<file path="config.mk">
export PLATFORM = asap7
export DESIGN_NAME = parity_frame_tx
export DESIGN_NICKNAME = d
export VERILOG_FILES = /design/src/rtl/parity_frame_tx.sv
export SDC_FILE = /design/constraint.sdc
export NUM_CORES = 1
export LEC_CHECK = 0
export BUFFER_PORTS_ARGS = -buffer_cell BUFx4_ASAP7_75t_R
export CAP_MARGIN = 20
export CORE_MARGIN = 1
export CORE_UTILIZATION = 42
export CORNER = TC
export DETAILED_ROUTE_END_ITERATION = 8
export GPL_ROUTABILITY_DRIVEN = 0
export GPL_TIMING_DRIVEN = 0
export PLACE_DENSITY = 0.69
export SYNTH_ARGS = -nofsm -noshare
export SYNTH_HDL_FRONTEND = slang
export SYNTH_SLANG_ARGS = --single-unit
</file>
<file path="constraint.sdc">
# times in ps, capacitances in fF
create_clock -name clk -period 250 [get_ports clk]
set_input_delay 0 -clock clk [delete_from_list [all_inputs] [get_ports clk]]
set_output_delay 0 -clock clk [all_outputs]
set_load 1 [all_outputs]
</file>
<file path="src/rtl/parity_frame_tx.sv">
// -----------------------------------------------------------------------------
// parity_frame_tx
//
// Serial frame transmitter for a 4-bit nibble and its even parity bit.
// The line carries: start (0), b[0], b[1], b[2], b[3], parity, stop (1).
// Each bit is held for CLKS_PER_BIT clock cycles. tx comes from a register.
//
// Parameters:
//   CLKS_PER_BIT - clock cycles per serial bit (1..255), default 4
//
// Ports:
//   clk   in  1  clock, rising edge
//   rst   in  1  asynchronous active-high reset
//   b     in  4  data nibble
//   p     in  1  even parity bit for b
//   start in  1  transmit request, sampled only while ready=1
//   ready out 1  idle and able to accept
//   tx    out 1  serial line, idles high
//   done  out 1  one-cycle pulse as the stop bit completes
//   perr  out 1  parity mismatch pulse (checker only)
//
// Optional feature: define PARITY_FRAME_CHECK_EN to recompute ^b at accept.
// A mismatch with p pulses perr for one cycle and the recomputed parity is
// sent instead of p. Without the macro, perr is tied to 0 and p is sent as is.
// -----------------------------------------------------------------------------
module parity_frame_tx #(
   parameter int CLKS_PER_BIT = 4
) (
   input  logic       clk,
   input  logic       rst,
   input  logic [3:0] b,
   input  logic       p,
   input  logic       start,
   output logic       ready,
   output logic       tx,
   output logic       done,
   output logic       perr
);

   localparam int CW = $clog2(CLKS_PER_BIT + 1);
   localparam logic [CW-1:0] CNT_LAST = CW'(CLKS_PER_BIT - 1);

   typedef enum logic [2:0] {
      IDLE,
      START,
      DATA,
      PARITY,
      STOP
   } state_t;

   state_t        state_reg, state_next;
   logic [CW-1:0] cnt_reg, cnt_next;
   logic [1:0]    idx_reg, idx_next;
   logic [3:0]    shift_reg, shift_next;
   logic          par_reg, par_next;
   logic          tx_reg, tx_next;
   logic          done_reg, done_next;
   logic          bit_end;
   logic          par_load;

`ifdef PARITY_FRAME_CHECK_EN
   logic          perr_reg, perr_next;
   logic          mismatch;

   // The line always carries correct even parity, whatever p says.
   assign mismatch = (^b) != p;
   assign par_load = ^b;
`else
   assign par_load = p;
`endif

   assign bit_end = (cnt_reg == CNT_LAST);

   always_ff @(posedge clk or posedge rst) begin
      if (rst) begin
         state_reg <= IDLE;
         cnt_reg   <= '0;
         idx_reg   <= '0;
         shift_reg <= '0;
         par_reg   <= 1'b0;
         tx_reg    <= 1'b1;
         done_reg  <= 1'b0;
`ifdef PARITY_FRAME_CHECK_EN
         perr_reg  <= 1'b0;
`endif
      end else begin
         state_reg <= state_next;
         cnt_reg   <= cnt_next;
         idx_reg   <= idx_next;
         shift_reg <= shift_next;
         par_reg   <= par_next;
         tx_reg    <= tx_next;
         done_reg  <= done_next;
`ifdef PARITY_FRAME_CHECK_EN
         perr_reg  <= perr_next;
`endif
      end
   end

   // tx_next is the value the line will carry in the cycle after this edge,
   // so every transition loads the first level of the state being entered.
   always_comb begin
      state_next = state_reg;
      cnt_next   = cnt_reg;
      idx_next   = idx_reg;
      shift_next = shift_reg;
      par_next   = par_reg;
      tx_next    = tx_reg;
      done_next  = 1'b0;
`ifdef PARITY_FRAME_CHECK_EN
      perr_next  = 1'b0;
`endif

      // Bit-time counter runs in every non-idle state.
      if (state_reg != IDLE) begin
         cnt_next = bit_end ? '0 : cnt_reg + CW'(1);
      end

      case (state_reg)
         IDLE: begin
            tx_next = 1'b1;
            if (start) begin
               shift_next = b;
               par_next   = par_load;
               cnt_next   = '0;
               idx_next   = '0;
               tx_next    = 1'b0;
               state_next = START;
`ifdef PARITY_FRAME_CHECK_EN
               perr_next  = mismatch;
`endif
            end
         end
         START: begin
            if (bit_end) begin
               tx_next    = shift_reg[0];
               state_next = DATA;
            end
         end
         DATA: begin
            if (bit_end) begin
               if (idx_reg == 2'd3) begin
                  tx_next    = par_reg;
                  state_next = PARITY;
               end else begin
                  // Bit 1 becomes bit 0 after the shift.
                  tx_next    = shift_reg[1];
                  shift_next = shift_reg >> 1;
                  idx_next   = idx_reg + 2'd1;
               end
            end
         end
         PARITY: begin
            if (bit_end) begin
               tx_next    = 1'b1;
               state_next = STOP;
            end
         end
         STOP: begin
            if (bit_end) begin
               tx_next    = 1'b1;
               done_next  = 1'b1;
               state_next = IDLE;
            end
         end
         default: begin
            tx_next    = 1'b1;
            state_next = IDLE;
         end
      endcase
   end

   assign ready = (state_reg == IDLE);
   assign tx    = tx_reg;
   assign done  = done_reg;
`ifdef PARITY_FRAME_CHECK_EN
   assign perr  = perr_reg;
`else
   assign perr  = 1'b0;
`endif

endmodule

</file>
==> Implementation_results.wiki, run 1 <==
{| class="wikitable"
! Metric !! Value
|-
| TritonCTS Sinks || 15
|-
| Proportion of layout cells with a drive suffix above 1 || between 30% and 40%
|-
| Dpl hpwl || about 140 µm
|-
| H-Tree Depth || 1
|-
| Global route total overflow || 0
|-
| Vertical die dimension || 7.24 µm
|-
| Total of buffers placed on input and output ports || 10
|-
| Aggregate routed wire length || approximately 190 µm
|-
| Setup skew after layout || 2.85 ps
|-
| Top Ports || 12
|-
| Number of vias in the routed layout || between 800 and 900
|-
| Count of antenna-violating nets left after detailed routing || 0
|-
| Highest Clock Rate || about 4200 MHz
|-
| Worst path bufs/invs || 0
|-
| Vias in the first global route || around 780
|-
| Per-instance average area after synthesis || 0.142 µm²
|-
| Seq cells post-synth || 15
|-
| Routed len/inst || between 1 and 1.5 µm
|-
| Total number of placement rows || 19
|-
| GRT Resource Usage Total || under 10%
|-
| Avg Vias per Cell || 5.33
|-
| Cell chain of the critical path || AND2x2 > OA211x2 > OA211x2 > OA21x2
|-
| Num CTS Buffers || 3
|-
| Final Slew Violations || 0
|-
| Nets@finish || 125
|-
| Tcrit/Tclk final || 94.9%
|-
| Master of the slowest instance on the critical path || DFFASRHQNx1_ASAP7_75t_R
|-
| Setup violation total in the final timing report || 0
|-
| Final hold slack || roughly 2.6 ps
|-
| Register area || roughly 5.7 µm²
|-
| Capturing element type of the critical path || register
|-
| Hold Vio Cnt, Final || 0
|-
| Antenna Diode Count || 0
|-
| Final routed DRC violation total || 0
|-
| Largest net degree at the start of global routing || 16
|-
| CTS tree || built
|-
| Result of the run || complete, no violations
|-
| Path type of the worst min-delay path || in2reg
|-
| Static leakage || 0.00916 µW
|-
| Maximum fanout encountered on the critical timing path || 7
|-
| Required time at the worst-slack endpoint || 289 ps
|-
| Most common cell type on the critical path || OA211x2_ASAP7_75t_R
|-
| Nature of the critical path startpoint || register
|-
| Peak per-stage delay on the critical path || roughly 85 ps
|-
| Horiz. Die Dim || a little over 7 µm
|-
| Die ar. || 52.4 µm²
|-
| Area of the mapped netlist || roughly 12 µm²
|-
| CP delay by family, top || compound AO/OA/AOI/OAI gates
|-
| Effective utilization at floorplan || 43.4%
|-
| Shortest clock period the worst path allows after layout || about 240 ps
|-
| Clock latency at the later pin of the worst-skew pair || ~42 ps
|-
| Relative max-transition margin || roughly three fifths
|-
| First-pass detailed-route iteration total || 2
|-
| Global-route wire length before repair || ~320 µm
|-
| Number of cells produced by synthesis || between 80 and 90
|-
| Multi-input gate area in the final layout || roughly 5 µm²
|-
| Critical path type || reg2reg
|-
| Final Core Density || between 50% and 60%
|-
| Max Root-Sink Buffers || 2
|-
| Area Overhead vs Synth || 30.7%
|-
| Worst path setup slack after routing || 12.7 ps
|-
| Clk root buf || BUFx2_ASAP7_75t_R
|-
| Pwr dens || roughly 23000 nW/µm²
|-
| Arrival time of the worst setup path || roughly 280 ps
|-
| Area of the core || roughly 27 µm²
|-
| Setup slack after placement || about 17 ps
|-
| Share of the yosys chip area belonging to registers || around half
|-
| Max-capacitance violation count || 0
|-
| Fraction of registers with async set or reset after synthesis || 100%
|-
| Worst Max-Slew Pin Slew || 127 ps
|-
| Clock-pin slew reported for the worst setup and hold paths after clock tree synthesis || 26 ps
|-
| Unique masters post-synth || 20
|-
| Number of filler instances in the final layout || roughly 160
|-
| Max FFs per register || 4
|-
| Setup total negative slack || 0 ps
|-
| DRC violation total after the first TritonRoute iteration || 27
|-
| Primary FF master, synth || DFFASRHQNx1_ASAP7_75t_R
|-
| Maximum vdd drop || between 9 and 10 mV
|-
| Number of warnings reported in the yosys synthesis log || 1
|-
| Unrepaired setup endpoints after global routing || false
|}
cells in the mapped netlist (all sizes together) (2+ instances only):
| cell type | n | area (µm²) |
|---|---|---|
| DFFASRHQN | 15 | 5.69 |
| INV | 13 | 0.569 |
| AND2 | 6 | 0.525 |
| AO22 | 6 | 0.787 |
| AND3 | 5 | 0.437 |
| AO21 | 5 | 0.437 |
| NAND2 | 5 | 0.437 |
| OA21 | 5 | 0.510 |
| AO32 | 3 | 0.350 |
| NOR2 | 3 | 0.262 |
| OA211 | 3 | 0.350 |
| BUF | 2 | 0.146 |
| OAI21 | 2 | 0.233 |
| OR3 | 2 | 0.175 |
path summary, 6_finish.rpt:
path	from	endpoint	slack (ps)	cells past startpoint
hold reg to reg	shift_reg[3]	shift_reg[3]	66	2
setup / recovery	state_reg[0]	idx_reg[1]	13	4
max in group asynchronous	rst	tx	182	3
min in group asynchronous	rst	cnt_reg[0]	7	3
hold / removal	b[3]	shift_reg[3]	3	3
setup reg to reg	state_reg[0]	idx_reg[1]	13	4
through the flow:
step / std cells / instance area [µm²] / power (µW)
final: 154 / 15.1 / 353
after global routing: 154 / 15.1 / 368
after CTS: 152 / 14.9 / 355
after detailed placement: 143 / 14.3 / 316
after global placement: 143 / 14.3 / 313
after floorplan: 95 / 12.1 / 286
worst register-to-register path, delay by kind of cell, from the launching register on:
| kind | cells | stage delay, ps |
|---|---|---|
| flops | 1 | 85 |
| simple gates | 1 | 38 |
| compound gates | 3 | 110 |
logic make-up (layout without fill, tap and decap cells):
kind of cell              count (synthesis)  after routing  share of synthesized area [%]
AOI/OAI and AO/OA                        25             25                           24.1
xor gates and xnor gates                  1              1                           1.39
buffers and inverters                    15             36                           6.19
DFF                                      15             15                           49.3
other                                     2             16                          0.759
and+or+nand+nor                          23             23                           18.2
per-layer routing:
layer	routed length, µm	track usage (%)	up-vias
M7	0	0	-
M6	0	0	0
M5	9	1.91	0
M4	16	1.79	11
M3	88	9.44	40
M2	71	10.2	441
M1	-	-	329
layout by cell type (no fill, tap or decap):
master,n
AND2x2_ASAP7_75t_R,6
AND3x1_ASAP7_75t_R,5
AND4x1_ASAP7_75t_R,1
AO21x1_ASAP7_75t_R,5
AO22x1_ASAP7_75t_R,6
AO32x1_ASAP7_75t_R,3
AOI21x1_ASAP7_75t_R,1
BUFx2_ASAP7_75t_R,13
BUFx4_ASAP7_75t_R,10
DFFASRHQNx1_ASAP7_75t_R,15
INVx1_ASAP7_75t_R,13
NAND2x1_ASAP7_75t_R,5
NOR2x1_ASAP7_75t_R,3
NOR3x1_ASAP7_75t_R,1
OA211x2_ASAP7_75t_R,3
OA21x2_ASAP7_75t_R,5
OAI21x1_ASAP7_75t_R,2
OR3x1_ASAP7_75t_R,2
TIEHIx1_ASAP7_75t_R,15
TIELOx1_ASAP7_75t_R,1
XNOR2x2_ASAP7_75t_R,1
area by class of cell:
| cell class | instances | area share (%) |
|---|---|---|
| buffer | 2 | 0.967 |
| clock buffer | 4 | 1.93 |
| inverter | 13 | 3.77 |
| multi-input combinational | 49 | 33.5 |
| sequential | 15 | 37.7 |
| tap | 38 | 7.35 |
| tie | 16 | 4.64 |
| timing repair buffer | 17 | 10.2 |
where the power goes:
group          switching [µW]  internal (µW)  total, µW
Combinational            78.9           95.0        174
Clock                    21.3           16.3       37.6
Sequential               34.3            107        142
repair_timing:
| action | in CTS | in global routing |
|---|---|---|
| gates resized for setup | 0 | 0 |
| hold buffers | 5 | 2 |
| hold endpoints to repair | 20 | 2 |
| setup buffers | 0 | 0 |
Power figures use the tool's default switching activity.
==> inputs of run 2 (changes only) <==
Settings changed: ABC_AREA set to 1, CORE_ASPECT_RATIO set to 1.75, PLACE_DENSITY 0.69 to 0.68.
==> Implementation_results.wiki, run 2 <==
{| class="wikitable"
! Metric !! Value
|-
| Highest Clock Rate || between 4000 and 5000 MHz
|-
| Global-route wire length before repair || 436 µm
|-
| Max FFs per register || 4
|-
| Share of the yosys chip area belonging to registers || 39.5%
|-
| Worst setup slack for register-to-register paths || 8 ps
|-
| # placed instances || 189
|-
| Static leakage || approximately 0.013 µW
|-
| Clk root buf || BUFx2_ASAP7_75t_R
|-
| Result of the run || complete, no violations
|-
| Area of the mapped netlist || between 10 and 15 µm²
|-
| Number of vias in the routed layout || between 1000 and 1500
|-
| Antenna Diode Count || 0
|-
| Final hold slack || roughly 6.3 ps
|-
| Clock latency at the later pin of the worst-skew pair || ~43 ps
|-
| Nature of the critical path startpoint || register
|-
| Max Root-Sink Buffers || 2
|-
| DRC violation total after the first TritonRoute iteration || 6
|-
| Total number of placement rows || 28
|-
| Capturing element type of the critical path || register
|-
| Dpl hpwl || roughly 200 µm
|-
| Tcrit/Tclk final || 97.0%
|-
| Vertical die dimension || 9.74 µm
|-
| Critical path type || reg2reg
|-
| Seq cells post-synth || 15
|-
| Avg Vias per Cell || about 4.7
|-
| Master of the slowest instance on the critical path || DFFASRHQNx1_ASAP7_75t_R
|-
| M3 GRT Util || between 10 and 15%
|-
| Post-layout total power || a little under 500 µW
|-
| Nets@finish || 167
|-
| Finished layout cell area || roughly 20 µm²
|-
| Count of antenna-violating nets left after detailed routing || 0
|-
| Leading cell types by count after synthesis || NAND2x1_ASAP7_75t_R, DFFASRHQNx1_ASAP7_75t_R, INVx1_ASAP7_75t_R, NOR2x1_ASAP7_75t_R, AO21x1_ASAP7_75t_R
|-
| Die ar. || between 60 and 70 µm²
|-
| Routing usage on M4 || between 1 and 1.5%
|-
| Commonest cells after routing, fill and taps aside || NAND2x1_ASAP7_75t_R, DFFASRHQNx1_ASAP7_75t_R, TIEHIx1_ASAP7_75t_R
|-
| Dpl cell area || around 18 µm²
|-
| Top Ports || 12
|-
| Gr busiest metal || M3
|-
| Horiz. Die Dim || between 6 and 7 µm
|-
| GRT Resource Usage Total || between 5 and 6%
|-
| Fraction of registers with async set or reset after synthesis || 100%
|-
| Final Slew Violations || 0
|-
| CTS tree || built
|-
| Number of warnings reported in the yosys synthesis log || 1
|-
| Effective utilization at floorplan || 43.5%
|-
| M2 capacity usage during global routing || under 10%
|-
| Path type of the worst min-delay path || in2async
|-
| First-pass detailed-route iteration total || 2
|-
| H-Tree Depth || 1
|-
| Leading cell type in the layout, fill and taps excluded || NAND2x1_ASAP7_75t_R
|-
| Most common cell type on the critical path || NAND2x1_ASAP7_75t_R
|-
| Num CTS Buffers || 3
|-
| Global route total overflow || 0
|-
| Number of cells traversed by the worst register-to-register path || 6
|-
| Arrival time of the worst setup path || 269 ps
|-
| Proportion of netlist area held by the largest area contributor || a little under 40%
|-
| Cell chain of the critical path || NOR2x1 > NAND2x1 > AND2x2 > AOI21x1 > NAND2x1 > NAND2x1
|-
| Setup violation total in the final timing report || 0
|-
| Unrepaired setup endpoints after global routing || true
|-
| Top area cells in the synthesized netlist || DFFASRHQNx1_ASAP7_75t_R, NAND2x1_ASAP7_75t_R, NOR2x1_ASAP7_75t_R, AO21x1_ASAP7_75t_R, INVx1_ASAP7_75t_R
|-
| Most frequent cell after synthesis || NAND2x1_ASAP7_75t_R
|-
| Startpoint of the worst register-to-register path || cnt_reg[0]
|-
| Routed len/inst || about 1.2 µm
|-
| Final routed DRC violation total || 0
|-
| Vias in the first global route || about 1100
|-
| Number of cells produced by synthesis || approximately 110
|-
| Hold Vio Cnt, Final || 0
|-
| Worst Max-Slew Pin Slew || about 130 ps
|-
| Pwr dens || between 20000 and 25000 nW/µm²
|-
| Proportion of layout cells with a drive suffix above 1 || about 32%
|-
| Area leader, netlist || DFFASRHQNx1_ASAP7_75t_R
|-
| Setup skew after layout || 3.20 ps
|-
| Primary FF master, synth || DFFASRHQNx1_ASAP7_75t_R
|-
| Area of the core || between 30 and 40 µm²
|-
| TritonCTS Sinks || 15
|-
| Maximum vdd drop || just over 8 mV
|-
| Clock-pin slew reported for the worst setup and hold paths after clock tree synthesis || 27 ps
|-
| Maximum fanout encountered on the critical timing path || 6
|-
| Aggregate routed wire length || between 200 and 300 µm
|-
| Total of buffers placed on input and output ports || 10
|-
| Required time at the worst-slack endpoint || 276 ps
|-
| Largest net degree at the start of global routing || 16
|-
| Per-instance average area after synthesis || between 0.1 and 0.15 µm²
|-
| Relative max-transition margin || about three fifths
|-
| Shortest clock period the worst path allows after layout || roughly 240 ps
|-
| Peak per-stage delay on the critical path || approximately 74 ps
|-
| End of the worst register-to-register path || idx_reg[0]
|-
| Post-layout instance count excluding filler cells || around 210
|-
| Area Overhead vs Synth || 37.4%
|-
| Max-capacitance violation count || 0
|-
| Unique masters post-synth || 25
|}
## run 2: cell count changes in the layout (fill, tap and decap cells not counted), moves of 4 or more
cell	change
BUFx3_ASAP7_75t_R	+11
NOR2x1_ASAP7_75t_R	+10
AND2x2_ASAP7_75t_R	-5
NAND2x1_ASAP7_75t_R	+20
AO22x1_ASAP7_75t_R	-6
AOI21x1_ASAP7_75t_R	+4
## run 2: per-stage QoR
step / worst slack [ps] / TNS (ps) / utilization [%]
2_1_floorplan: -3.34 / -14.6 / -
3_3_place_gp: -26.1 / -153 / 53.4
3_5_place_dp: -29.9 / -177 / 53.4
4_1_cts: 1.44 / 0 / 58.5
5_1_grt: -0.723 / -0.892 / 59.8
6_report: 7.54 / 0 / 59.8
## run 2: worst max-delay path, delay by kind of cell, from the launching register on
family,cells,cell delay [ps]
AOI/OAI and AO/OA,1,36
DFF,1,74
and+or+nand+nor,5,114
## run 2: cell families (layout without fill, tap and decap cells)
group,Yosys count,after routing,synth area share (%)
xor gates and xnor gates,1,1,1.11
DFF,15,15,39.5
buffers and inverters,20,55,8.31
AOI/OAI and AO/OA,21,21,16.0
and+or+nand+nor,50,50,34.4
other,2,16,0.608
## run 2: metal layers
layer / part of all wire [%] / vias to the layer above / wire length (µm)
M1: - / 414 / -
M2: 30 / 556 / 76
M3: 62 / 28 / 158
M4: 3.6 / 11 / 9
M5: 3.2 / 0 / 8
M6: 0 / 0 / 0
M7: 0 / - / 0
## run 2: repair_timing
action,CTS,global route
endpoints found under the setup margin,8,6
hold buffers,9,0
hold endpoints to repair,20,0
pin swaps,4,11
setup buffers,7,5
gates resized for setup,1,0
## run 2: worst max-delay path by stage
stage                            start            to  slack, ps  cells after the start
after global placement    state_reg[1]  shift_reg[3]        -26                      6
after global routing      state_reg[0]    idx_reg[1]       -0.7                      8
after CTS                 state_reg[0]    idx_reg[1]          1                      7
after floorplan           state_reg[1]  shift_reg[3]         -3                      6
final                       cnt_reg[0]    idx_reg[0]          8                      6
after detailed placement  state_reg[1]    idx_reg[0]        -30                      7
## run 2: layout make-up
type | count | area [µm²]
fillers | 192 | 13.3
multi-input cells | 72 | 7.48
inverters | 17 | 0.831
clock buffers | 4 | 0.292
flip-flops and latches | 15 | 5.69
well taps | 56 | 1.63
tie cells | 16 | 0.700
plain buffers | 3 | 0.365
repair buffers | 31 | 2.78
## run 2: power by group
part / switching [µW] / total [µW] / internal (µW)
combinational: 185 / 320 / 135
clock: 22.5 / 38.8 / 16.3
sequential: 20.1 / 123 / 103
total: 227 / 482 / 254
==> inputs of run 3 (changes only) <==
Settings changed: CTS_BUF_LIST set to BUFx4_ASAP7_75t_R, PLACE_DENSITY 0.68 to unset.
==> Implementation_results.wiki, run 3 (synthesis gave the netlist of run 2 again) <==
{| class="wikitable"
! Metric !! Value
|-
| Total number of placement rows || 28
|-
| Setup skew after layout || approximately 2.8 ps
|-
| Clk root buf || BUFx4_ASAP7_75t_R
|-
| Hold Vio Cnt, Final || 0
|-
| Post-layout total power || just under 500 µW
|-
| Nets@finish || 169
|-
| Routed M3 length || approximately 160 µm
|-
| H-Tree Depth || 1
|-
| Total of buffers placed on input and output ports || 10
|-
| TritonCTS Sinks || 15
|-
| Largest net degree at the start of global routing || 16
|-
| Master of the slowest instance on the critical path || DFFASRHQNx1_ASAP7_75t_R
|-
| Cell chain of the critical path || NOR2x1 > NAND2x1 > AND2x2 > AOI21x1 > NAND2x1 > NAND2x1
|-
| Peak per-stage delay on the critical path || between 70 and 80 ps
|-
| Static leakage || between 0.01 and 0.015 µW
|-
| Vias in the first global route || between 1000 and 1500
|-
| DRC violation total after the first TritonRoute iteration || 11
|-
| Horiz. Die Dim || 6.42 µm
|-
| Area Overhead vs Synth || 39.4%
|-
| Routed len/inst || ~1.2 µm
|-
| Die ar. || about 63 µm²
|-
| CTS tree || built
|-
| Highest metal used || M5
|-
| Aggregate routed wire length || roughly 270 µm
|-
| Area of the core || between 30 and 40 µm²
|-
| Tcrit/Tclk final || between 90 and 100%
|-
| Maximum vdd drop || between 7 and 8 mV
|-
| Post-layout instance count excluding filler cells || 216
|-
| Global route total overflow || 0
|-
| Share of total power consumed by net switching || between 40% and 50%
|-
| Clock latency at the later pin of the worst-skew pair || 51 ps
|-
| Worst Max-Slew Pin Slew || roughly 140 ps
|-
| Global-route wire length before repair || around 460 µm
|-
| Finished layout cell area || between 20 and 25 µm²
|-
| Commonest cells after routing, fill and taps aside || NAND2x1_ASAP7_75t_R, DFFASRHQNx1_ASAP7_75t_R, TIEHIx1_ASAP7_75t_R
|-
| Share of total power in sequential cells || approximately 25%
|-
| Routed wl M4 || around 9 µm
|-
| Most common cell type on the critical path || NAND2x1_ASAP7_75t_R
|-
| Number of vias in the routed layout || slightly above 1000
|-
| Proportion of layout cells with a drive suffix above 1 || about 33%
|-
| Crit path launch || cnt_reg[0]
|-
| M2 layer wirelength in the final routing || between 80 and 90 µm
|-
| First-pass detailed-route iteration total || 2
|-
| Proportion of power drawn by combinational gates || around 65%
|-
| Path type of the worst min-delay path || in2async
|-
| Count of antenna-violating nets left after detailed routing || 0
|-
| Required time at the worst-slack endpoint || about 280 ps
|-
| Max Root-Sink Buffers || 2
|-
| Arrival time of the worst setup path || 276 ps
|-
| Sw power || between 200 and 250 µW
|-
| Capturing element type of the critical path || register
|-
| Dpl cell area || roughly 18 µm²
|-
| Final routed DRC violation total || 0
|-
| Vertical die dimension || 9.74 µm
|-
| Avg Vias per Cell || roughly 4.7
|-
| Critical path type || reg2reg
|-
| Setup violation total in the final timing report || 0
|-
| Cell-internal power || approximately 270 µW
|-
| Max-capacitance violation count || 0
|-
| Num CTS Buffers || 3
|-
| Result of the run || complete, no violations
|-
| Effective utilization at floorplan || ~44%
|-
| Pwr dens || approximately 25000 nW/µm²
|-
| Startpoint of the worst register-to-register path || cnt_reg[0]
|-
| Dpl hpwl || between 150 and 200 µm
|-
| Worst path setup slack after routing || 8.50 ps
|-
| Antenna Diode Count || 0
|-
| Final Slew Violations || 0
|-
| Leading cell type in the layout, fill and taps excluded || NAND2x1_ASAP7_75t_R
|-
| Relative max-transition margin || a little under three fifths
|-
| Nature of the critical path startpoint || register
|-
| Shortest clock period the worst path allows after layout || between 200 and 250 ps
|-
| Max FFs per register || 4
|-
| GRT Resource Usage Total || under 10%
|-
| # placed instances || roughly 190
|-
| Setup slack after placement || -35.4 ps
|-
| Maximum fanout encountered on the critical timing path || 6
|-
| Clock share of power || around a tenth
|-
| Highest Clock Rate || slightly above 4000 MHz
|-
| Top Ports || 12
|-
| Clock-pin slew reported for the worst setup and hold paths after clock tree synthesis || roughly 19 ps
|-
| Final hold slack || slightly above 4 ps
|}
[run 3: changes by cell type in the layout (fill, tap and decap cells not counted)]
cell               before  now
BUFx2_ASAP7_75t_R      14   10
BUFx4_ASAP7_75t_R      10   14
BUFx3_ASAP7_75t_R      11   13
[run 3: final timing paths]
check | end | slack, ps | cells past startpoint
worst max-delay path | idx_reg[1] | 8 | 6
worst min-delay path | done | 4 | 3
worst max register to register | idx_reg[1] | 8 | 6
worst min register to register | shift_reg[3] | 59 | 1
max in group asynchronous | tx | 183 | 3
min in group clk | cnt_reg[0] | 5 | 4
[run 3: layout make-up]
| type | count | area (µm²) |
|---|---|---|
| fillers | 212 | 13.0 |
| multi-input cells | 72 | 7.48 |
| flip-flops and latches | 15 | 5.69 |
| repair buffers | 33 | 2.96 |
| well taps | 56 | 1.63 |
| inverters | 17 | 0.831 |
| tie cells | 16 | 0.700 |
| clock buffers | 4 | 0.408 |
| plain buffers | 3 | 0.365 |
[run 3: power groups by stage]
stage,Combinational [µW],Sequential [µW],Clock (µW)
floorplan,238,125,0
global placement,270,127,0
detailed placement,273,128,0
CTS,299,123,52.4
global route,339,125,55.4
finish,322,123,52.5
[run 3: worst max-delay path, delay by kind of cell, from the launching register on]
| kind | cells | cell delay (ps) |
|---|---|---|
| DFF | 1 | 72 |
| AOI/OAI and AO/OA | 1 | 36 |
| and+or+nand+nor | 5 | 115 |
[run 3: layer usage]
layer / global-route usage, % / up-vias
M1: - / 418
M7: 0 / -
M3: 13.0 / 33
M5: 3.05 / 0
M2: 10.4 / 547
M6: 0 / 0
M4: 1.14 / 14
[run 3: timing repair]
| item | 4_1_cts | 5_1_grt |
|---|---|---|
| endpoints found under the setup margin | 8 | 6 |
| setup buffers | 4 | 10 |
| endpoints found under the hold margin | 20 | 0 |
| hold buffers | 9 | 0 |
| pin swaps | 3 | 10 |
| gates resized for setup | 1 | 0 |
[run 3: metrics by stage]
| stage | utilization, % | TNS, ps |
|---|---|---|
| final | 60.7 | 0 |
| after global placement | 53.4 | -172 |
| after global routing | 60.7 | -0.102 |
| after CTS | 58.0 | 0 |
| after floorplan | - | -14.6 |
| after detailed placement | 53.4 | -204 |
